This run uses the ASAP7 PDK with modified .lib files. The gates' delay, capacitance and power values were changed, so the results differ from those of the original ASAP7. The other PDK files (.lef, .gds, wire RC) are unchanged.

[src/rtl/counter_pkg.sv]
// rtl/counter_pkg.sv - shared types and helpers for the up/down counter
//
// Purpose:
//   Operating-mode and ONESHOT control-state enumerations shared by the
//   counter top level and its combinational step sub-module, plus a small
//   helper that classifies a raw mode code.
//
// Contents:
//   mode_e    - WRAP / SAT / ONESHOT (code 3 is unnamed and treated as WRAP)
//   state_e   - IDLE / RUN / DONE for the ONESHOT control FSM
//   holds_at_boundary() - 1 when a boundary step must hold the count
package counter_pkg;

  typedef enum logic [1:0] {
    WRAP    = 2'd0,
    SAT     = 2'd1,
    ONESHOT = 2'd2
  } mode_e;

  typedef enum logic [1:0] {
    IDLE = 2'd0,
    RUN  = 2'd1,
    DONE = 2'd2
  } state_e;

  // SAT and ONESHOT both freeze the count on a boundary step; every other
  // code (WRAP and the unused code 3) rolls over.
  function automatic logic holds_at_boundary(input logic [1:0] mode);
    return (mode == SAT) || (mode == ONESHOT);
  endfunction

endpackage

[src/rtl/count_step.sv]
// rtl/count_step.sv - combinational next-count calculation
//
// Purpose:
//   Given the current count, direction, bound and mode, computes the value
//   an enabled step would produce, and classifies the step.
//
// Ports:
//   out       in   WIDTH  current registered count
//   up        in   1      1 = increment, 0 = decrement
//   max_val   in   WIDTH  upper bound of the legal range 0..max_val
//   mode      in   2      raw mode code (see counter_pkg::mode_e)
//   next_val  out  WIDTH  count after an enabled step
//   boundary  out  1      step is at the edge of the range in its direction
//   clamp     out  1      count is above max_val; step pulls it back to max_val
module count_step
  import counter_pkg::*;
#(
  parameter int WIDTH = 4
) (
  input  logic [WIDTH-1:0] out,
  input  logic             up,
  input  logic [WIDTH-1:0] max_val,
  input  logic [1:0]       mode,
  output logic [WIDTH-1:0] next_val,
  output logic             boundary,
  output logic             clamp
);

  localparam logic [WIDTH-1:0] ONE  = WIDTH'(1);
  localparam logic [WIDTH-1:0] ZERO = '0;

  logic at_edge;

  // A count above max_val can only happen when max_val was lowered under a
  // running count. Clamping wins over the boundary classification so that
  // such a step never raises tc.
  assign clamp   = (out > max_val);
  assign at_edge = up ? (out == max_val) : (out == ZERO);

  always_comb begin
    next_val = out;
    boundary = 1'b0;
    if (clamp) begin
      next_val = max_val;
    end else if (at_edge) begin
      boundary = 1'b1;
      if (holds_at_boundary(mode)) begin
        next_val = out;
      end else begin
        next_val = up ? ZERO : max_val;
      end
    end else begin
      next_val = up ? (out + ONE) : (out - ONE);
    end
  end

endmodule

[src/rtl/param_updown_counter.sv]
// rtl/param_updown_counter.sv - bounded up/down counter with WRAP/SAT/ONESHOT
//
// Purpose:
//   Registered up/down counter over the range 0..max_val. WRAP rolls over at
//   the range edges, SAT holds there, ONESHOT runs once from a load until
//   the first boundary step and then parks. tc pulses for one cycle after
//   every boundary step.
//
// Ports:
//   clk       in   1      rising-edge clock
//   rst       in   1      asynchronous active-high reset
//   en        in   1      count enable, one step per edge
//   up        in   1      1 = increment, 0 = decrement
//   load      in   1      synchronous load strobe, has priority over en
//   load_val  in   WIDTH  load value, clipped to max_val
//   max_val   in   WIDTH  upper bound of the count
//   mode      in   2      0 WRAP, 1 SAT, 2 ONESHOT, 3 behaves as WRAP
//   out       out  WIDTH  registered count
//   tc        out  1      registered terminal-count pulse
//   busy      out  1      registered, ONESHOT run in progress
//   done      out  1      registered, ONESHOT run completed
module param_updown_counter
  import counter_pkg::*;
#(
  parameter int WIDTH = 4
) (
  input  logic             clk,
  input  logic             rst,
  input  logic             en,
  input  logic             up,
  input  logic             load,
  input  logic [WIDTH-1:0] load_val,
  input  logic [WIDTH-1:0] max_val,
  input  logic [1:0]       mode,
  output logic [WIDTH-1:0] out,
  output logic             tc,
  output logic             busy,
  output logic             done
);

  state_e           state;
  state_e           state_nxt;
  logic [WIDTH-1:0] out_nxt;
  logic             tc_nxt;
  logic [WIDTH-1:0] step_val;
  logic             boundary;
  logic             clamp;
  logic [WIDTH-1:0] load_clip;

  count_step #(
    .WIDTH(WIDTH)
  ) u_count_step (
    .out      (out),
    .up       (up),
    .max_val  (max_val),
    .mode     (mode),
    .next_val (step_val),
    .boundary (boundary),
    .clamp    (clamp)
  );

  assign load_clip = (load_val > max_val) ? max_val : load_val;

  // Next-state and next-count logic. Outside ONESHOT the FSM is forced back
  // to IDLE while the count follows WRAP/SAT rules, so a mode switch never
  // disturbs out. Inside ONESHOT, en only acts in RUN.
  always_comb begin
    state_nxt = state;
    out_nxt   = out;
    tc_nxt    = 1'b0;

    if (mode != ONESHOT) begin
      state_nxt = IDLE;
      if (load) begin
        out_nxt = load_clip;
      end else if (en) begin
        out_nxt = step_val;
        tc_nxt  = boundary & ~clamp;
      end
    end else begin
      case (state)
        IDLE: begin
          if (load) begin
            out_nxt   = load_clip;
            state_nxt = RUN;
          end
        end
        RUN: begin
          if (load) begin
            out_nxt = load_clip;
          end else if (en) begin
            out_nxt = step_val;
            tc_nxt  = boundary & ~clamp;
            if (boundary & ~clamp) begin
              state_nxt = DONE;
            end
          end
        end
        DONE: begin
          if (load) begin
            out_nxt   = load_clip;
            state_nxt = RUN;
          end
        end
        default: begin
          state_nxt = IDLE;
        end
      endcase
    end
  end

  // busy/done are registered from the next state so they line up with the
  // state register and drop on the same edge that leaves ONESHOT.
  always_ff @(posedge clk or posedge rst) begin
    if (rst) begin
      state <= IDLE;
      out   <= '0;
      tc    <= 1'b0;
      busy  <= 1'b0;
      done  <= 1'b0;
    end else begin
      state <= state_nxt;
      out   <= out_nxt;
      tc    <= tc_nxt;
      busy  <= (state_nxt == RUN);
      done  <= (state_nxt == DONE);
    end
  end

endmodule

[config.mk]
export PLATFORM = asap7
export DESIGN_NAME = param_updown_counter
export DESIGN_NICKNAME = d
export VERILOG_FILES = /design/src/rtl/counter_pkg.sv /design/src/rtl/count_step.sv /design/src/rtl/param_updown_counter.sv
export SDC_FILE = /design/constraint.sdc
export NUM_CORES = 1
export LEC_CHECK = 0
export ABC_AREA = 1
export BUFFER_PORTS_ARGS = -buffer_cell BUFx2_ASAP7_75t_R
export CORE_ASPECT_RATIO = 1.4
export CORE_UTILIZATION = 55
export CORNER = WC
export CTS_CLUSTER_SIZE = 16
export DETAILED_ROUTE_END_ITERATION = 10
export HOLD_SLACK_MARGIN = 2.0
export PLACE_DENSITY_LB_ADDON = 0.1
export SLEW_MARGIN = 20
export SYNTH_ARGS = -nofsm -noshare
export SYNTH_HDL_FRONTEND = slang
export SYNTH_SLANG_ARGS = --single-unit
export WC_NLDM_LIB_FILES = /design/modified/asap7sc7p5t_AO_RVT_SS_nldm_211120.lib /design/modified/asap7sc7p5t_INVBUF_RVT_SS_nldm_220122.lib /design/modified/asap7sc7p5t_OA_RVT_SS_nldm_211120.lib /design/modified/asap7sc7p5t_SIMPLE_RVT_SS_nldm_211120.lib /design/modified/asap7sc7p5t_SEQ_RVT_SS_nldm_220123.lib
[constraint.sdc]
# times in ps, capacitances in fF
create_clock -name clk -period 400 [get_ports clk]
set_input_delay 60 -clock clk [delete_from_list [all_inputs] [get_ports clk]]
set_output_delay 60 -clock clk [all_outputs]
set_load 2 [all_outputs]
[asap7_excerpts/config.mk]
# Some lines of asap7/config.mk
# A value set with ?= is a default, which the design's own settings replace.
export DONT_USE_CELLS          = *x1p*_ASAP7* *xp*_ASAP7*
export DONT_USE_CELLS          += SDF* ICG*
export MIN_ROUTING_LAYER       ?= M2
export MIN_CLK_ROUTING_LAYER   ?= M4
export MAX_ROUTING_LAYER       ?= M7
[asap7_excerpts/tech.lef]
# Some lines of asap7/lef/asap7_tech_1x_201209.lef
LAYER M1
  TYPE ROUTING ;
  DIRECTION VERTICAL ;
  PITCH 0.036 ;
  WIDTH 0.018 ;
END M1
LAYER M2
  TYPE ROUTING ;
  DIRECTION HORIZONTAL ;
  WIDTH 0.018 ;
  PITCH 0.045 0.036 ;
END M2
LAYER M3
  TYPE ROUTING ;
  DIRECTION VERTICAL ;
  PITCH 0.036 ;
  WIDTH 0.018 ;
END M3
LAYER M4
  TYPE ROUTING ;
  DIRECTION HORIZONTAL ;
  PITCH 0.048 ;
  WIDTH 0.024 ;
END M4
LAYER M5
  TYPE ROUTING ;
  DIRECTION VERTICAL ;
  PITCH 0.048 ;
  WIDTH 0.024 ;
END M5
LAYER M6
  TYPE ROUTING ;
  DIRECTION HORIZONTAL ;
  PITCH 0.064 ;
  WIDTH 0.032 ;
END M6
LAYER M7
  TYPE ROUTING ;
  DIRECTION VERTICAL ;
  PITCH 0.064 ;
  WIDTH 0.032 ;
  TYPE ROUTING ;
  DIRECTION VERTICAL ;
END M7
# Some lines of asap7/lef/asap7sc7p5t_28_R_1x_220121a.lef
SITE asap7sc7p5t
  CLASS CORE ;
  SIZE 0.054 BY 0.270 ;
END asap7sc7p5t
[asap7_excerpts/setRC.tcl]
# Some lines of asap7/setRC.tcl
# kohm/um and fF/um, for estimates until the routed wires are extracted.
set_layer_rc -layer M2 -resistance 4.62311E-02 -capacitance 1.84542E-01
set_layer_rc -layer M3 -resistance 3.63251E-02 -capacitance 1.53955E-01
set_layer_rc -layer M4 -resistance 2.03083E-02 -capacitance 1.89434E-01
set_layer_rc -layer M5 -resistance 1.93005E-02 -capacitance 1.71593E-01
set_layer_rc -layer M6 -resistance 1.18619E-02 -capacitance 1.76146E-01
set_layer_rc -layer M7 -resistance 1.25311E-02 -capacitance 1.47030E-01
set_wire_rc -signal -resistance 3.23151E-02 -capacitance 1.73323E-01
set_wire_rc -clock -resistance 5.13971E-02 -capacitance 1.44549E-01
[asap7_excerpts/modified/cells.lib]
/* modified .lib (not the original values) */
/* Excerpt of the modified library that the flow read. It holds, for a selection of cell families,
   the type with the most total area after synthesis of run 1. It also covers part of the worst
   setup path after synthesis of run 1. Delay tables are given for some arcs of that path, cut to
   the rows and columns near its slews and loads. Of an arc's conditions, only those that set its
   delay on the path are kept. Further tables are examples, with their first few index points only.
   All files have the units and conditions of the first. Other cells, attributes and tables are
   omitted. */
/* /design/modified/asap7sc7p5t_AO_RVT_SS_nldm_211120.lib (modified) */
library (asap7sc7p5t_AO_RVT_SS_nldm_211120) {
  delay_model : table_lookup;
  capacitive_load_unit (1,ff);
  leakage_power_unit : "1pW";
  time_unit : "1ps";
  voltage_unit : "1V";
  input_threshold_pct_fall : 50;
  input_threshold_pct_rise : 50;
  nom_voltage : 0.63;
  output_threshold_pct_fall : 50;
  output_threshold_pct_rise : 50;
  slew_lower_threshold_pct_fall : 10;
  slew_lower_threshold_pct_rise : 10;
  slew_upper_threshold_pct_fall : 90;
  slew_upper_threshold_pct_rise : 90;
  lu_table_template (delay_template_7x7_x1) {
    variable_1 : input_net_transition;
    variable_2 : total_output_net_capacitance;
  }
  power_lut_template (power_template_7x7_x1) {
    variable_1 : input_transition_time;
    variable_2 : total_output_net_capacitance;
  }
  cell (AOI21x1_ASAP7_75t_R) {
    area : 0.11664;
    leakage_power () {
      value : 1085.26;
    }
    pin (Y) {
      direction : output;
      function : "(!A1 * !B) + (!A2 * !B)";
      max_capacitance : 23.04;
      internal_power () {
        related_pin : "B";
        when : "(!A1 * !A2)";
        rise_power (power_template_7x7_x1) {
          index_1 ("5, 10");
          index_2 ("0.36, 0.72");
          values ( \
            "0.300978, 0.304664", \
            "0.295791, 0.297745" \
          );
        }
      }
    }
    pin (A1) {
      direction : input;
      capacitance : 1.24563;
    }
    pin (A2) {
      direction : input;
      capacitance : 1.07128;
    }
    pin (B) {
      direction : input;
      capacitance : 1.29028;
    }
  }
  cell (AOI22x1_ASAP7_75t_R) {
    area : 0.1458;
    pin (Y) {
      direction : output;
      function : "(!A1 * !B1) + (!A1 * !B2) + (!A2 * !B1) + (!A2 * !B2)";
      max_capacitance : 46.08;
      timing () {
        related_pin : "B1";
        timing_sense : negative_unate;
        timing_type : combinational;
        when : "(!A1 * !A2 * B2)";
        cell_fall (delay_template_7x7_x1) {
          index_1 ("20, 40, 80");
          index_2 ("0.72, 1.44, 2.88");
          values ( \
            "12.7044, 15.1482, 19.9763", \
            "15.945, 18.8197, 24.0506", \
            "20.6916, 24.3968, 30.5383" \
          );
        }
      }
    }
    pin (A1) {
      direction : input;
      capacitance : 1.19506;
    }
    pin (A2) {
      direction : input;
      capacitance : 1.35773;
    }
    pin (B1) {
      direction : input;
      capacitance : 1.09036;
    }
    pin (B2) {
      direction : input;
      capacitance : 1.2564;
    }
  }
}
/* /design/modified/asap7sc7p5t_INVBUF_RVT_SS_nldm_220122.lib (modified) */
library (asap7sc7p5t_INVBUF_RVT_SS_nldm_211120) {
  lu_table_template (delay_template_7x7_x1) {
    variable_1 : input_net_transition;
    variable_2 : total_output_net_capacitance;
  }
  cell (BUFx6f_ASAP7_75t_R) {
    area : 0.1458;
    leakage_power () {
      value : 4073.55;
    }
    pin (Y) {
      direction : output;
      function : "A";
      max_capacitance : 184.32;
      timing () {
        related_pin : "A";
        timing_sense : positive_unate;
        timing_type : combinational;
        cell_rise (delay_template_7x7_x1) {
          index_1 ("5, 10, 20");
          index_2 ("2.88, 5.76");
          values ( \
            "22.7922, 26.9966", \
            "24.9033, 29.1793", \
            "28.9602, 33.1296" \
          );
        }
      }
    }
    pin (A) {
      direction : input;
      capacitance : 0.928969;
    }
  }
  cell (INVx1_ASAP7_75t_R) {
    area : 0.04374;
    leakage_power () {
      value : 516.225;
    }
    pin (Y) {
      direction : output;
      function : "!A";
      max_capacitance : 46.08;
    }
    pin (A) {
      direction : input;
      capacitance : 0.706095;
    }
  }
  cell (INVx3_ASAP7_75t_R) {
    area : 0.0729;
    pin (Y) {
      direction : output;
      function : "!A";
      max_capacitance : 92.16;
      timing () {
        related_pin : "A";
        timing_sense : negative_unate;
        timing_type : combinational;
        cell_rise (delay_template_7x7_x1) {
          index_1 ("20, 40, 80, 160");
          index_2 ("5.76, 11.52");
          values ( \
            "25.8228, 40.0011", \
            "34.2766, 48.6688", \
            "46.2058, 64.9684", \
            "61.8176, 88.1181" \
          );
        }
      }
    }
    pin (A) {
      direction : input;
      capacitance : 2.00345;
    }
  }
}
/* /design/modified/asap7sc7p5t_OA_RVT_SS_nldm_211120.lib (modified) */
library (asap7sc7p5t_OA_RVT_SS_nldm_211120) {
  lu_table_template (delay_template_7x7_x1) {
    variable_1 : input_net_transition;
    variable_2 : total_output_net_capacitance;
  }
  cell (OA21x2_ASAP7_75t_R) {
    area : 0.10206;
    leakage_power () {
      value : 1422.54;
    }
    pin (Y) {
      direction : output;
      function : "(A1 * B) + (A2 * B)";
      max_capacitance : 92.16;
    }
    pin (A1) {
      direction : input;
      capacitance : 0.574566;
    }
    pin (A2) {
      direction : input;
      capacitance : 0.608075;
    }
    pin (B) {
      direction : input;
      capacitance : 0.595401;
    }
  }
  cell (OAI21x1_ASAP7_75t_R) {
    area : 0.11664;
    pin (Y) {
      direction : output;
      function : "(!A1 * !A2) + (!B)";
      max_capacitance : 46.08;
      timing () {
        related_pin : "B";
        timing_sense : negative_unate;
        timing_type : combinational;
        when : "(!A1 * A2)";
        cell_rise (delay_template_7x7_x1) {
          index_1 ("10, 20, 40");
          index_2 ("0.72, 1.44, 2.88");
          values ( \
            "10.8023, 13.4398, 18.6553", \
            "14.1772, 17.3864, 22.5815", \
            "18.7143, 23.1965, 30.1347" \
          );
        }
      }
    }
    pin (A1) {
      direction : input;
      capacitance : 1.15163;
    }
    pin (A2) {
      direction : input;
      capacitance : 0.979291;
    }
    pin (B) {
      direction : input;
      capacitance : 1.30767;
    }
  }
}
/* /design/modified/asap7sc7p5t_SIMPLE_RVT_SS_nldm_211120.lib (modified) */
library (asap7sc7p5t_SIMPLE_RVT_SS_nldm_211120) {
  lu_table_template (delay_template_7x7_x1) {
    variable_1 : input_net_transition;
    variable_2 : total_output_net_capacitance;
  }
  power_lut_template (power_template_7x7_x1) {
    variable_1 : input_transition_time;
    variable_2 : total_output_net_capacitance;
  }
  cell (AND3x1_ASAP7_75t_R) {
    area : 0.08748;
    leakage_power () {
      value : 1417.33;
    }
    pin (Y) {
      direction : output;
      function : "(A * B * C)";
      max_capacitance : 46.08;
      timing () {
        related_pin : "A";
        timing_sense : positive_unate;
        timing_type : combinational;
        cell_rise (delay_template_7x7_x1) {
          index_1 ("5, 10");
          index_2 ("0.72, 1.44");
          values ( \
            "29.774, 35.1903", \
            "30.8978, 36.2822" \
          );
        }
      }
    }
    pin (A) {
      direction : input;
      capacitance : 0.691322;
    }
    pin (B) {
      direction : input;
      capacitance : 0.644028;
    }
    pin (C) {
      direction : input;
      capacitance : 0.643032;
    }
  }
  cell (MAJx2_ASAP7_75t_R) {
    area : 0.13122;
    leakage_power () {
      value : 1452.95;
    }
    pin (Y) {
      direction : output;
      function : "(A * B) + (A * C) + (B * C)";
      max_capacitance : 92.16;
      timing () {
        related_pin : "A";
        timing_sense : positive_unate;
        timing_type : combinational;
        cell_rise (delay_template_7x7_x1) {
          index_1 ("5, 10");
          index_2 ("1.44, 2.88");
          values ( \
            "34.2468, 40.6075", \
            "35.8942, 42.2372" \
          );
        }
      }
    }
    pin (A) {
      direction : input;
      capacitance : 0.639262;
    }
    pin (B) {
      direction : input;
      capacitance : 1.20316;
    }
    pin (C) {
      direction : input;
      capacitance : 1.01501;
    }
  }
  cell (NAND2x1_ASAP7_75t_R) {
    area : 0.08748;
    leakage_power () {
      value : 611.94;
    }
    pin (Y) {
      direction : output;
      function : "(!A) + (!B)";
      max_capacitance : 46.08;
      internal_power () {
        related_pin : "B";
        rise_power (power_template_7x7_x1) {
          index_1 ("5, 10");
          index_2 ("0.72, 1.44");
          values ( \
            "0.27096, 0.279435", \
            "0.259831, 0.270443" \
          );
        }
      }
    }
    pin (A) {
      direction : input;
      capacitance : 0.841658;
    }
    pin (B) {
      direction : input;
      capacitance : 0.841244;
    }
  }
  cell (NAND2x2_ASAP7_75t_R) {
    area : 0.1458;
    pin (Y) {
      direction : output;
      function : "(!A) + (!B)";
      max_capacitance : 92.16;
      timing () {
        related_pin : "A";
        timing_sense : negative_unate;
        timing_type : combinational;
        cell_fall (delay_template_7x7_x1) {
          index_1 ("40, 80");
          index_2 ("1.44, 2.88, 5.76");
          values ( \
            "15.5554, 19.1531, 25.411", \
            "19.7629, 24.4588, 32.213" \
          );
        }
      }
    }
    pin (A) {
      direction : input;
      capacitance : 1.63001;
    }
    pin (B) {
      direction : input;
      capacitance : 1.73896;
    }
  }
  cell (NOR2x1_ASAP7_75t_R) {
    area : 0.08748;
    pin (Y) {
      direction : output;
      function : "(!A * !B)";
      max_capacitance : 46.08;
      timing () {
        related_pin : "B";
        timing_sense : negative_unate;
        timing_type : combinational;
        cell_fall (delay_template_7x7_x1) {
          index_1 ("20, 40, 80");
          index_2 ("0.72, 1.44, 2.88, 5.76");
          values ( \
            "18.242, 22.7516, 31.1618, 47.8025", \
            "24.3053, 30.446, 40.037, 56.6942", \
            "32.9148, 41.5604, 54.7223, 74.8126" \
          );
        }
      }
    }
    pin (A) {
      direction : input;
      capacitance : 0.874391;
    }
    pin (B) {
      direction : input;
      capacitance : 0.888758;
    }
  }
  cell (NOR2x2_ASAP7_75t_R) {
    area : 0.1458;
    leakage_power () {
      value : 2515.71;
    }
    pin (Y) {
      direction : output;
      function : "(!A * !B)";
      max_capacitance : 92.16;
    }
    pin (A) {
      direction : input;
      capacitance : 1.68342;
    }
    pin (B) {
      direction : input;
      capacitance : 1.79231;
    }
  }
  cell (OR3x1_ASAP7_75t_R) {
    area : 0.08748;
    leakage_power () {
      value : 937.357;
    }
    pin (Y) {
      direction : output;
      function : "(A) + (B) + (C)";
      max_capacitance : 46.08;
      timing () {
        related_pin : "A";
        timing_sense : positive_unate;
        timing_type : combinational;
        cell_rise (delay_template_7x7_x1) {
          index_1 ("5, 10, 20");
          index_2 ("0.72, 1.44");
          values ( \
            "22.1384, 27.7469", \
            "24.1454, 29.7814", \
            "28.1479, 33.754" \
          );
        }
      }
    }
    pin (A) {
      direction : input;
      capacitance : 0.488769;
    }
    pin (B) {
      direction : input;
      capacitance : 0.454704;
    }
    pin (C) {
      direction : input;
      capacitance : 0.455167;
    }
  }
  cell (TIEHIx1_ASAP7_75t_R) {
    area : 0.04374;
    leakage_power () {
      value : 0.665827;
    }
    pin (H) {
      direction : output;
      function : "1";
    }
  }
  cell (XOR2x2_ASAP7_75t_R) {
    area : 0.16038;
    leakage_power () {
      value : 3192.78;
    }
    pin (Y) {
      direction : output;
      function : "(A * !B) + (!A * B)";
      max_capacitance : 92.16;
      timing () {
        related_pin : "A";
        timing_sense : positive_unate;
        timing_type : combinational;
        when : "!B";
        cell_rise (delay_template_7x7_x1) {
          index_1 ("5, 10");
          index_2 ("1.44, 2.88");
          values ( \
            "28.185, 33.3946", \
            "29.4278, 34.6263" \
          );
        }
      }
    }
    pin (A) {
      direction : input;
      capacitance : 0.754057;
    }
    pin (B) {
      direction : input;
      capacitance : 0.802029;
    }
  }
}
/* /design/modified/asap7sc7p5t_SEQ_RVT_SS_nldm_220123.lib (modified) */
library (asap7sc7p5t_SEQ_RVT_SS_nldm_220123) {
  lu_table_template (delay_template_7x7) {
    variable_1 : input_net_transition;
    variable_2 : total_output_net_capacitance;
  }
  power_lut_template (passive_power_template_7x1) {
    variable_1 : input_transition_time;
  }
  cell (DFFASRHQNx1_ASAP7_75t_R) {
    area : 0.37908;
    leakage_power () {
      value : 3403.73;
    }
    pin (QN) {
      direction : output;
      function : "IQN";
      max_capacitance : 46.08;
      timing () {
        related_pin : "CLK";
        timing_sense : non_unate;
        timing_type : rising_edge;
        cell_fall (delay_template_7x7) {
          index_1 ("5, 10");
          index_2 ("2.88, 5.76");
          values ( \
            "83.1152, 99.5552", \
            "84.6, 101.029" \
          );
        }
      }
    }
    pin (CLK) {
      direction : input;
      capacitance : 0.494739;
      internal_power () {
        when : "(!D * !RESETN * !SETN * !QN)";
        rise_power (passive_power_template_7x1) {
          index_1 ("5, 10, 20");
          values ( \
            "0.229249, 0.227552, 0.224862" \
          );
        }
      }
    }
    pin (D) {
      direction : input;
      capacitance : 0.601705;
    }
    pin (RESETN) {
      direction : input;
      capacitance : 0.802588;
    }
    pin (SETN) {
      direction : input;
      capacitance : 1.17011;
    }
    ff (IQN,IQNN) {
      clear : "!SETN";
      clocked_on : "CLK";
      next_state : "!D";
      preset : "!RESETN";
    }
  }
}
The following results are with the modified .lib, not the original.
## The excerpt's cells in the synthesized netlist of run 1

Cells by type:

| cell type | number | area (um^2) |
|---|---|---|
| DFFASRHQNx1 | 7 | 2.654 |
| NAND2x1 | 24 | 2.100 |
| AOI21x1 | 10 | 1.166 |
| BUFx6f | 7 | 1.021 |
| XOR2x2 | 5 | 0.802 |
| INVx1 | 17 | 0.744 |
| OA21x2 | 7 | 0.714 |
| AND3x1 | 7 | 0.612 |
| NAND2x2 | 4 | 0.583 |
| NOR2x2 | 4 | 0.583 |
| OAI21x1 | 3 | 0.350 |
| MAJx2 | 2 | 0.262 |
| INVx3 | 3 | 0.219 |
| NOR2x1 | 2 | 0.175 |
| AOI22x1 | 1 | 0.146 |
| OR3x1 | 1 | 0.087 |
| TIEHIx1 | 1 | 0.044 |
| other types (14) | 40 | 4.607 |
| all cells | 145 | 16.869 |

## Cell delays on the worst setup path before layout of run 1

OpenSTA, ideal clock, no wires.

| start of the path | value |
|---|---|
| path type | reg-to-reg |
| launch clock arrival | 0.0 ps |

Arc by arc:

| cell type | arc | transitions | slew at the input (ps) | fanout | output load (fF) | cell delay (ps) |
|---|---|---|---|---|---|---|
| DFFASRHQNx1 | CLK->QN | rise->fall | 0.0 | 4 | 3.85 | 87.2 |
| INVx3 | A->Y | fall->rise | 55.4 | 5 | 7.75 | 44.4 |
| NAND2x2 | A->Y | rise->fall | 56.3 | 2 | 2.71 | 20.8 |
| NAND3x1 | C->Y | fall->rise | 20.8 | 1 | 0.89 | 23.4 |
| NOR2x1 | B->Y | rise->fall | 27.9 | 2 | 2.63 | 33.1 |
| NOR2x2 | B->Y | fall->rise | 41.1 | 4 | 5.29 | 42.2 |
| NOR2x2 | B->Y | rise->fall | 58.3 | 1 | 1.31 | 27.8 |
| OAI21x1 | B->Y | fall->rise | 26.3 | 1 | 1.09 | 17.5 |
| AOI22x1 | B1->Y | rise->fall | 37.7 | 1 | 1.07 | 16.9 |
| AOI21x1 | A2->Y | fall->rise | 21.1 | 1 | 0.60 | 13.9 |

| at the end point | value |
|---|---|
| arrival | 327.2 ps |
| data required time | 371.1 ps |
| path slack | 43.9 ps |

The following results are with the modified .lib, not the original.
==> results by group, run 1 <==
Final layout
  • Nets: 192
  • Area Growth Syn to Fin: 17.5%
  • Fill count: 194
  • N_diodes: 0
  • Final core occ: 0.687
  • Share of layout cells above drive strength 1: 0.406

Setup path
  • Critical Path Slowest Stage Cell: DFFASRHQNx1
  • Setup crit end kind: register
  • CP max stage delay: 103 ps
  • Crit path DAT: 418 ps
  • Critical path class: reg2reg
  • Setup crit start kind: register
  • Critical Path Most Common Cell: NAND2x2
  • Worst-path maximum fanout: 8
  • Critical Path RT: 435 ps
  • Crit-path cells: INVx4 > NAND2x2 > NAND2x2 > NOR2x2 > AO31x2 > AND3x1 > AO21x1 > AND2x2

STA
  • PnR worst setup slack: about 16 ps
  • Final setup violation count: 0
  • Achievable frequency: 2610 MHz
  • Min Tclk post-route: 384 ps
  • Slew Viols, Final: 0
  • Layout Skew: 4.05 ps
  • Final setup TNS: 0 ps
  • Endpoints failing hold: 0
  • RSZ-0062 raised after global routing: no
  • Crit share post-route: 0.959
  • Max-slew headroom: 0.655
  • Actual transition at the worst max-transition pin: between 100 and 150 ps

GRT
  • Overall routing resource usage: 0.0704
  • Total global routing overflow: 0
  • Largest net degree at the start of global routing: 9
  • Vias in the first global route: approximately 1300
  • First-pass GRT wire length: 522 um

Power and ir drop
  • PwrDens: 6520 mW/mm2
  • P_leak: 133 nW
  • Total power: 0.129 mW
  • VDD IR-drop max: about 0.0046 V

Clocking
  • Clock Pin Slew Worst Setup and Hold Paths: ~26 ps
  • CTS root buffer: BUFx2
  • Post-CTS resize count: 0
  • Worst skew pair latency: just under 60 ps
  • Maximum clock insertion buffer count: 2
  • # Post-CTS Setup Buffers: 0
  • Number of hold buffers added after cts: 0
  • Clock sinks: 7
  • CTS tree: done
  • CTS Buf Count: 3
  • H-tree depth: 1

Hold path
  • Worst Hold Class: in2async

Detailed routing
  • DRC: 0
  • Routed Antenna Nets: 0
  • Number of vias per cell: 5.66
  • Drt wl/cell: 1.38 um
  • Drt pass-1 iters: 2
  • Post-Route WL: between 300 and 400 um
  • 1st-iter DRT viols: 31
  • Vias: 1250

Place
  • PortBufs: 21
  • Pre-CTS setup slack: between 20 and 25 ps
  • Routability congestion estimate: 0.510
  • Hpwl dp: ~270 um

Synth
  • Post-synthesis sequential area ratio: 0.157
  • #FFs+latches synth: 7
  • Synth unique cells: 31
  • Cell Area, Synth: between 15 and 20 um2
  • Avg Inst Size Synth: 0.116 um2
  • Yosys warns: 1
  • Syn Inst Count: 145

Die
  • Row count: 23
  • Starting Density: 0.585
  • Chip Width: 6.68 um
  • I/O pins: 22
  • Die footprint: 57.1 um2
  • Core Area: 28.8 um2
  • Die Y: 8.55 um

Outcome
  • Status: finished, final reports clean

Flow run
  • # Max-Cap Violations: 0
==> Yosys cell counts <==
library cell  number  share of area
MAJx2              2          0.016
NAND2x2            4          0.035
INVx2              4          0.014
NAND2x1           24           0.12
BUFx6f             7          0.061
AOI221x1           1          0.012
XOR2x2             5          0.048
INVx4              2          0.010
TIEHIx1            1         0.0026
AOI21x1           10          0.069
NOR3x1             1         0.0095
OR3x1              1         0.0052
AND2x4             1         0.0086
AO21x1            13          0.067
OAI21x1            3          0.021
AOI22x1            1         0.0086
AND3x1             7          0.036
OA21x2             7          0.042
NAND3x1            5          0.048
FAx1               1          0.012
AOI211x1           1          0.010
INVx3              3          0.013
XOR2x1             2          0.021
NOR2x2             4          0.035
AO21x2             2          0.012
DFFASRHQNx1        7           0.16
NOR2x1             2          0.010
AND2x2             5          0.026
AO31x2             1          0.014
INVx1             17          0.044
OAI22x1            1         0.0086
==> cell usage in the layout, fill, tap and decap left out, types with 2 or more instances in the layout <==
cell type and instances:
NOR2x2 4, INVx2 4, AOI21x1 10, BUFx2 24
AND3x1 7, NAND2x1 24, OAI21x1 3, NAND3x1 5
TIEHIx1 7, AND2x2 5, DFFASRHQNx1 7, INVx1 17
MAJx2 2, BUFx3 7, OA21x2 7, XOR2x2 5
XOR2x1 2, NOR2x1 2, AO21x1 13, INVx4 2
INVx3 3, AO21x2 2, NAND2x2 4
==> worst paths after layout <==
| path | start | to | slack, ps | depth (start not counted) |
|---|---|---|---|---|
| worst min-delay path | rst | out[1] | 35 | 2 |
| max in group asynchronous | rst | done | 338 | 2 |
| min in group clk | load | out[3] | 45 | 3 |
| worst max-delay path | out[1] | done | 16 | 8 |
| worst max register to register | out[1] | done | 16 | 8 |
| worst min register to register | busy | done | 134 | 3 |
==> stage by stage <==
step / hold slack, ps / std cells / area, um2
final: 35.1 / 221 / 19.8
after floorplan: 69.6 / 151 / 17.1
after global routing: 38.8 / 221 / 19.8
after detailed placement: 105 / 217 / 19.5
after global placement: 105 / 217 / 19.5
after CTS: 36.4 / 221 / 19.8
==> state kept, by name (all words and copies together), names as in the netlist <==
| signal | flops |
|---|---|
| out | 4 |
| busy | 1 |
| done | 1 |
| tc | 1 |
==> worst max-delay path, delay by kind of cell (launching register included) <==
| family | cells | cell delay [ps] |
|---|---|---|
| flops | 1 | 103 |
| compound gates | 2 | 72 |
| simple gates | 5 | 141 |
| buf+inv | 1 | 39 |
==> final cells by class <==
class | instances | area (um2) | share of cell area
Multi-Input combinational cell | 104 | 11.8 | 0.595
Tap cell | 46 | 1.34 | 0.0677
Inverter | 26 | 1.37 | 0.0692
Sequential cell | 7 | 2.65 | 0.134
Clock buffer | 4 | 0.306 | 0.0155
Tie cell | 7 | 0.306 | 0.0155
Timing Repair Buffer | 27 | 2.06 | 0.104
==> metal layers <==
| layer | vias to the layer above | global-route usage | share of wire | routed length, um |
|---|---|---|---|---|
| M4 | 13 | 0.0213 | 0.069 | 21 |
| M1 | 509 | - | - | - |
| M6 | 0 | 0 | 0 | 0 |
| M7 | - | 0 | 0 | 0 |
| M2 | 670 | 0.140 | 0.33 | 102 |
| M3 | 58 | 0.151 | 0.56 | 170 |
| M5 | 0 | 0.0263 | 0.036 | 11 |
==> logic make-up after synthesis <==
kind of cell,share of synthesized area
adders and majority gates,0.0277
DFF,0.157
xor gates and xnor gates,0.0683
AOI/OAI and AO/OA,0.265
other,0.00259
and+or+nand+nor,0.337
buffers and inverters,0.142
==> power breakdown <==
| part | switching [mW] | total (mW) | leakage, nW | internal, mW |
|---|---|---|---|---|
| Clock | 0.00565 | 0.0175 | 3.06 | 0.0119 |
| Combinational | 0.0409 | 0.0912 | 117 | 0.0502 |
| Sequential | 0.00427 | 0.0204 | 13.2 | 0.0161 |
| Total | 0.0508 | 0.129 | 133 | 0.0782 |
Note: power is estimated with default switching activity, not from simulation.
==> run 2, diff against run 1 <==
- SYNTH_HIERARCHICAL: default -> 1
- SYNTH_MINIMUM_KEEP_SIZE: default -> 0
The following results are with the modified .lib, not the original.
==> run 2 against run 1 <==
Effect of this change: setup slack lost 22 ps; cell area grew 20%; fmax shrank 5.5%; combinational power grew 28%; global-route usage grew 1.4 points; highest routed layer unchanged; clock skew grew 0.14 ps; largest power group unchanged; die area grew 2.1%; hold slack gained 2.7 ps; clock power grew 5%; the flow now finishes with violations (negative setup slack); non-clock buffer count grew 26; synthesized area grew 2.9%; wire length grew 23%.
==> results by group, run 2 <==
STA
  • Endpoints failing hold: 0 (unchanged)
  • Min Tclk post-route: 406 ps (+22.3 ps)
  • RSZ-0062 raised after global routing: yes
  • Max-slew headroom: 0.614 (-0.0409)
  • Final setup violation count: 1 (+1)
  • Slew Viols, Final: 0 (unchanged)
  • Achievable frequency: 2460 MHz (-5.5%)
  • Crit share post-route: 1.01 (+0.0557)
  • Layout Skew: 4.19 ps (+0.139 ps)
  • Final setup TNS: -5.82 ps (-5.82 ps)
  • Actual transition at the worst max-transition pin: 123 ps (+13.1 ps)
  • Final hold slack: 37.8 ps (+2.72 ps)
  • PnR worst setup slack: -5.82 ps (-22.3 ps)

Synth
  • Post-synthesis sequential area ratio: 0.153 (-0.00436)
  • Most numerous cell in the Yosys netlist: INVx1
  • Post-synth ARST share: 1.00 (unchanged)
  • Avg Inst Size Synth: 0.118 um2 (+1.5%)
  • Area contributors post-synth: DFFASRHQNx1 15%, AOI21x1 13%, NAND2x1 9.1%
  • Synth unique cells: 30 (-3.2%)
  • Synth cell count leaders: 25 x INVx1, 20 x AOI21x1, 18 x NAND2x1, 13 x NOR2x1, 10 x NAND2x2
  • Yosys warns: 33 (+32)
  • #FFs+latches synth: 7 (unchanged)
  • Largest area contributor in the netlist: DFFASRHQNx1
  • Syn Inst Count: 147 (+1.4%)
  • Share of the synthesized area in the top cell type: 0.153 (-0.00436)
  • Leading register cell type out of synthesis: DFFASRHQNx1
  • Cell Area, Synth: 17.4 um2 (+2.9%)

Flow run
  • # Max-Cap Violations: 0 (unchanged)

Clocking
  • H-tree depth: 1 (unchanged)
  • CTS tree: done
  • Clock sinks: 7 (unchanged)
  • Clock Pin Slew Worst Setup and Hold Paths: 29 ps (+3 ps)
  • Number of hold buffers added after cts: 0 (unchanged)
  • CTS Buf Count: 3 (unchanged)
  • Maximum clock insertion buffer count: 2 (unchanged)
  • CTS root buffer: BUFx2
  • Worst skew pair latency: 61 ps (+2 ps)

Setup path
  • WP depth: 11 (+3)
  • CP bufs+invs: 4 (+3)
  • CP Launch Point: out[0]
  • FF-to-FF Start: out[0]
  • Worst-path maximum fanout: 4 (-4)
  • CP max stage delay: 84 ps (-19 ps)
  • Critical path class: reg2reg
  • Crit-path cells: INVx3 > INVx3 > NAND2x2 > NAND2x2 > NOR2x2 > BUFx6f > AO31x2 > AND4x1 > INVx1 > NOR2x1 > OA21x2
  • Critical Path Slowest Stage Cell: DFFASRHQNx1
  • Setup crit end kind: register
  • Crit path DAT: 443 ps (+25 ps)
  • Critical Path RT: 437 ps (+3 ps)
  • Delay-heaviest family, CP: simple AND/OR/NAND/NOR gates
  • Reg2reg setup slack: -6 ps (-22 ps)
  • Reg2reg end: done
  • Setup crit start kind: register
  • Path depth of the worst reg2reg path: 11 (+3)
  • Critical Path End: done

Final layout
  • Final core occ: 0.784 (+0.0969)
  • Most frequent cells in the layout: 30 x BUFx3, 24 x BUFx2, 20 x AOI21x1
  • N_diodes: 0 (unchanged)
  • Most common cell after layout, fill and taps aside: BUFx3
  • Fill count: 164 (-15%)
  • Most flops, register: out
  • Area Growth Syn to Fin: 37.6%
  • Nets: 226 (+18%)
  • Share of layout cells above drive strength 1: 0.469 (+0.0632)
  • Max reg flops: 4 (unchanged)

GRT
  • GRT M3 Usage: 0.197 (+0.0457)
  • GR Util M4: 0.0226 (+0.00136)
  • Largest net degree at the start of global routing: 8 (-1)
  • Total global routing overflow: 0 (unchanged)
  • Global route hottest layer: M3
  • Overall routing resource usage: 0.0849 (+0.0145)
  • First-pass GRT wire length: 619 um (+19%)
  • M2 global-route usage: 0.148 (+0.00833)
  • Vias in the first global route: 1470 (+15%)

Detailed routing
  • Vias: 1434 (+15%)
  • Drt pass-1 iters: 2 (unchanged)
  • Drt wl/cell: 1.47 um (+5.9%)
  • Routed Antenna Nets: 0 (unchanged)
  • 1st-iter DRT viols: 18 (-42%)
  • Post-Route WL: 377 um (+23%)
  • DRC: 0 (unchanged)
  • Number of vias per cell: 5.58 (-1.3%)

Power and ir drop
  • Total power: 0.153 mW (+18%)
  • VDD IR-drop max: 0.00258 V (-44%)
  • PwrDens: 6390 mW/mm2 (-1.9%)
  • P_leak: 175 nW (+31%)

Place
  • Pre-CTS setup slack: -9.30 ps (-34.2 ps)
  • PortBufs: 21 (unchanged)
  • Routability congestion estimate: 0.531 (+4.0%)
  • Hpwl dp: 344 um (+26%)

Die
  • Die footprint: 58.3 um2 (+2.1%)
  • Die Y: 8.64 um (+1.1%)
  • Starting Density: 0.570 (-0.0150)
  • Chip Width: 6.75 um (+0.99%)
  • Core Area: 30.4 um2 (+5.6%)
  • I/O pins: 22 (unchanged)
  • Row count: 24 (+4.3%)

Hold path
  • Worst Hold Class: in2async

Outcome
  • Status: finished with violations
  • Violated checks: negative setup slack
run 2: cells by family (layout without fill, tap and decap cells):
| logic type | count (synthesis) | in the layout | synth area share |
|---|---|---|---|
| AO/OA/AOI/OAI | 36 | 36 | 0.261 |
| XOR/XNOR | 4 | 4 | 0.0387 |
| adder cells (fa/ha/maj) | 1 | 1 | 0.0118 |
| buffers and inverters | 33 | 89 | 0.0975 |
| flip-flops | 7 | 7 | 0.153 |
| other | 1 | 7 | 0.00252 |
| AND/OR/NAND/NOR | 65 | 65 | 0.436 |
run 2: worst register-to-register path: stages, from the launching register on:
cell and delay [ps]:
DFFASRHQNx1 84, INVx3 31, INVx3 21, NAND2x2 18, NAND2x2 18, NOR2x2 26, BUFx6f 33, AO31x2 24
AND4x1 47, INVx1 23, NOR2x1 20, OA21x2 37
run 2: power by group:
| part | leakage [nW] | total, mW | switching [mW] | internal (mW) |
|---|---|---|---|---|
| logic | 159 | 0.117 | 0.0534 | 0.0630 |
| clock network | 3.06 | 0.0183 | 0.00644 | 0.0119 |
| registers | 13.1 | 0.0176 | 0.00160 | 0.0160 |
| total | 175 | 0.153 | 0.0615 | 0.0909 |
run 2: cell type report:
class,instances,area [um2],share of cell area
Clock buffer,4,0.306,0.0128
Inverter,32,1.68,0.0703
Multi-Input combinational cell,106,13.0,0.546
Sequential cell,7,2.65,0.111
Tap cell,48,1.40,0.0586
Tie cell,7,0.306,0.0128
Timing Repair Buffer,53,4.51,0.189
run 2: worst min path at each step:
| stage | end | slack, ps |
|---|---|---|
| after floorplan | done | 70 |
| after global placement | out[2] | 108 |
| after detailed placement | out[3] | 110 |
| after CTS | out[2] | 38 |
| after global routing | out[2] | 42 |
| final | out[2] | 38 |
run 2: layer usage:
layer / vias to the layer above / wire length (um)
M1: 577 / -
M2: 764 / 108
M3: 71 / 218
M4: 22 / 25
M5: 0 / 23
M6: 0 / 0
M7: - / 0
run 2: timing repair:
action / in CTS / in global routing
endpoints found under the setup margin: 2 / 5
pin swaps: 0 / 3
cloned: 0 / 0
setup buffers: 2 / 1
gates resized for setup: 1 / 2
run 2: stage by stage:
stage / area, um2 / std cells
2_1_floorplan: 17.7 / 153
3_3_place_gp: 23.2 / 250
3_5_place_dp: 23.2 / 250
4_1_cts: 23.7 / 256
5_1_grt: 23.9 / 257
6_report: 23.9 / 257
==> run 3, diff against run 2 <==
- CORE_UTILIZATION: 55 -> 57
- HOLD_SLACK_MARGIN: 2.0 -> 10.0
The following results are with the modified .lib, not the original.
==> run 3 against run 2 <==
Effect of this change: the run still ends with negative setup slack unresolved; power rose by 3.1%; register-to-register slack worse by 7 ps; critical endpoint unchanged; sequential power about the same; highest routed layer unchanged.
==> results by group, run 3 (synthesized netlist as in run 2, its figures left out) <==
Setup path
  • Crit path DAT: 449 ps (+6 ps)
  • Setup crit end kind: register
  • Critical Path Slowest Stage Cell: DFFASRHQNx1
  • Worst-path maximum fanout: 3 (-1)
  • CP max stage delay: 84 ps (about the same)
  • CP bufs+invs: 4 (unchanged)
  • Crit-path cells: INVx3 > INVx2 > NAND2x1 > NAND2x2 > NOR2x2 > BUFx6f > AO31x2 > AND4x1 > INVx1 > NOR2x1 > OA21x2
  • Setup crit start kind: register
  • Delay-heaviest family, CP: simple AND/OR/NAND/NOR gates
  • Critical Path RT: 437 ps (about the same)
  • Critical path class: reg2reg

Detailed routing
  • Drt pass-1 iters: 3 (+1)
  • Number of vias per cell: 5.56 (-0.38%)
  • DRC: 0 (unchanged)
  • Drt wl/cell: 1.48 um (+0.92%)
  • Wl on M2: 110 um (+1.9%)
  • 1st-iter DRT viols: 9 (-9)
  • Routed Antenna Nets: 0 (unchanged)
  • Post-Route WL: 379 um (+0.53%)
  • Routed wl M3: 219 um (+0.46%)
  • M4 WL: 23 um (-8.0%)
  • Vias: 1423 (-0.77%)

Final layout
  • Fill count: 149 (-9.1%)
  • Share of layout cells above drive strength 1: 0.476 (+0.00729)
  • Most common cell after layout, fill and taps aside: BUFx3
  • N_diodes: 0 (unchanged)
  • Most flops, register: out
  • Final core occ: 0.847 (+0.0625)
  • Max reg flops: 4 (unchanged)
  • Final instance area: 24.1 um2 (+1.1%)
  • Nets: 227 (+0.44%)
  • Most frequent cells in the layout: 28 x BUFx3, 24 x BUFx2, 20 x AOI21x1
  • Area Growth Syn to Fin: 39.1%

Place
  • Post-DP Area: 23.2 um2 (+0.13%)
  • Routability congestion estimate: 0.499 (-6.0%)
  • Hpwl dp: 318 um (-7.5%)
  • Pre-CTS setup slack: -6.65 ps (+2.65 ps)
  • PortBufs: 21 (unchanged)

Outcome
  • Violated checks: negative setup slack
  • Status: finished with violations

STA
  • Achievable frequency: 2430 MHz (-1.6%)
  • Min Tclk post-route: 412 ps (+6.51 ps)
  • Actual transition at the worst max-transition pin: 122 ps (-1.48 ps)
  • PnR worst setup slack: -12.3 ps (-6.51 ps)
  • Final setup violation count: 3 (+2)
  • Endpoints failing hold: 0 (unchanged)
  • Layout Skew: 4.52 ps (+0.329 ps)
  • Max-slew headroom: 0.619 (+0.00462)
  • RSZ-0062 raised after global routing: yes
  • Slew Viols, Final: 0 (unchanged)
  • Crit share post-route: 1.03 (+0.0163)

Clocking
  • CTS root buffer: BUFx2
  • Clock Pin Slew Worst Setup and Hold Paths: 29 ps (about the same)
  • Clock sinks: 7 (unchanged)
  • Worst skew pair latency: 62 ps (about the same)
  • CTS Buf Count: 3 (unchanged)
  • CTS tree: done
  • H-tree depth: 1 (unchanged)
  • Maximum clock insertion buffer count: 2 (unchanged)

Power and ir drop
  • VDD IR-drop max: 0.00351 V (+36%)
  • PwrDens: 6510 mW/mm2 (+1.9%)
  • P_leak: 180 nW (+2.9%)

GRT
  • Largest net degree at the start of global routing: 8 (unchanged)
  • Vias in the first global route: 1467 (-0.20%)
  • Total global routing overflow: 0 (unchanged)
  • First-pass GRT wire length: 606 um (-2.1%)
  • Overall routing resource usage: 0.0872 (+0.00227)

Hold path
  • Worst Hold Class: in2async

Die
  • Starting Density: 0.609 (+0.0388)
  • I/O pins: 22 (unchanged)
  • Core Area: 28.5 um2 (-6.4%)
  • Chip Width: 6.66 um (-1.2%)
  • Row count: 23 (-4.2%)
  • Die Y: 8.53 um (-1.4%)
  • Die footprint: 56.8 um2 (-2.6%)

Flow run
  • # Max-Cap Violations: 0 (unchanged)
## run 3: cell count changes in the layout (fill, tap and decap cells not counted), sizes merged
cell	delta
BUF	+1
## run 3: timing repair
item	CTS	global route
gates cloned	0	0
hold endpoints to repair	0	0
endpoints found under the setup margin	2	5
setup buffers	3	2
resized for setup	3	1
pin swaps	5	6
hold buffers	0	0
## run 3: through the flow
stage,setup TNS (ps),hold WS [ps],total power [mW],instances
final,-19.0,36.4,0.157,256
after detailed placement,-13.0,110,0.132,247
after global placement,0,109,0.130,247
after CTS,-15.0,37.6,0.154,254
after floorplan,-40.1,69.6,0.0977,153
after global routing,-63.9,43.0,0.162,256
## run 3: routing by layer
layer  up-vias  global-route usage  part of all wire
M1         580                   -                 -
M2         769               0.143              0.29
M3          58               0.212              0.58
M4          16              0.0122             0.061
M5           0              0.0506             0.066
M6           0                   0                 0
M7           -                   0                 0
## run 3: layout make-up
class,count,area (um2),area share
inverter,32,1.68,0.0695
timing repair buffer,54,4.77,0.198
multi-input combinational,106,13.1,0.542
tie,7,0.306,0.0127
sequential,7,2.65,0.110
tap,46,1.34,0.0556
clock buffer,4,0.306,0.0127
## run 3: final timing paths
| check | start | end | slack (ps) | depth (start not counted) |
|---|---|---|---|---|
| hold reg to reg | done | tc | 136 | 3 |
| hold / removal | rst | out[2] | 36 | 2 |
| min in group clk | mode[1] | state[0] | 64 | 3 |
| setup / recovery | out[1] | done | -12 | 11 |
| max in group asynchronous | rst | out[3] | 335 | 2 |
| setup reg to reg | out[1] | done | -12 | 11 |
## run 3: power breakdown
part	internal (mW)	total [mW]	switching, mW
sequential	0.0160	0.0175	0.00153
clock	0.0119	0.0184	0.00649
combinational	0.0669	0.121	0.0543
total	0.0947	0.157	0.0623
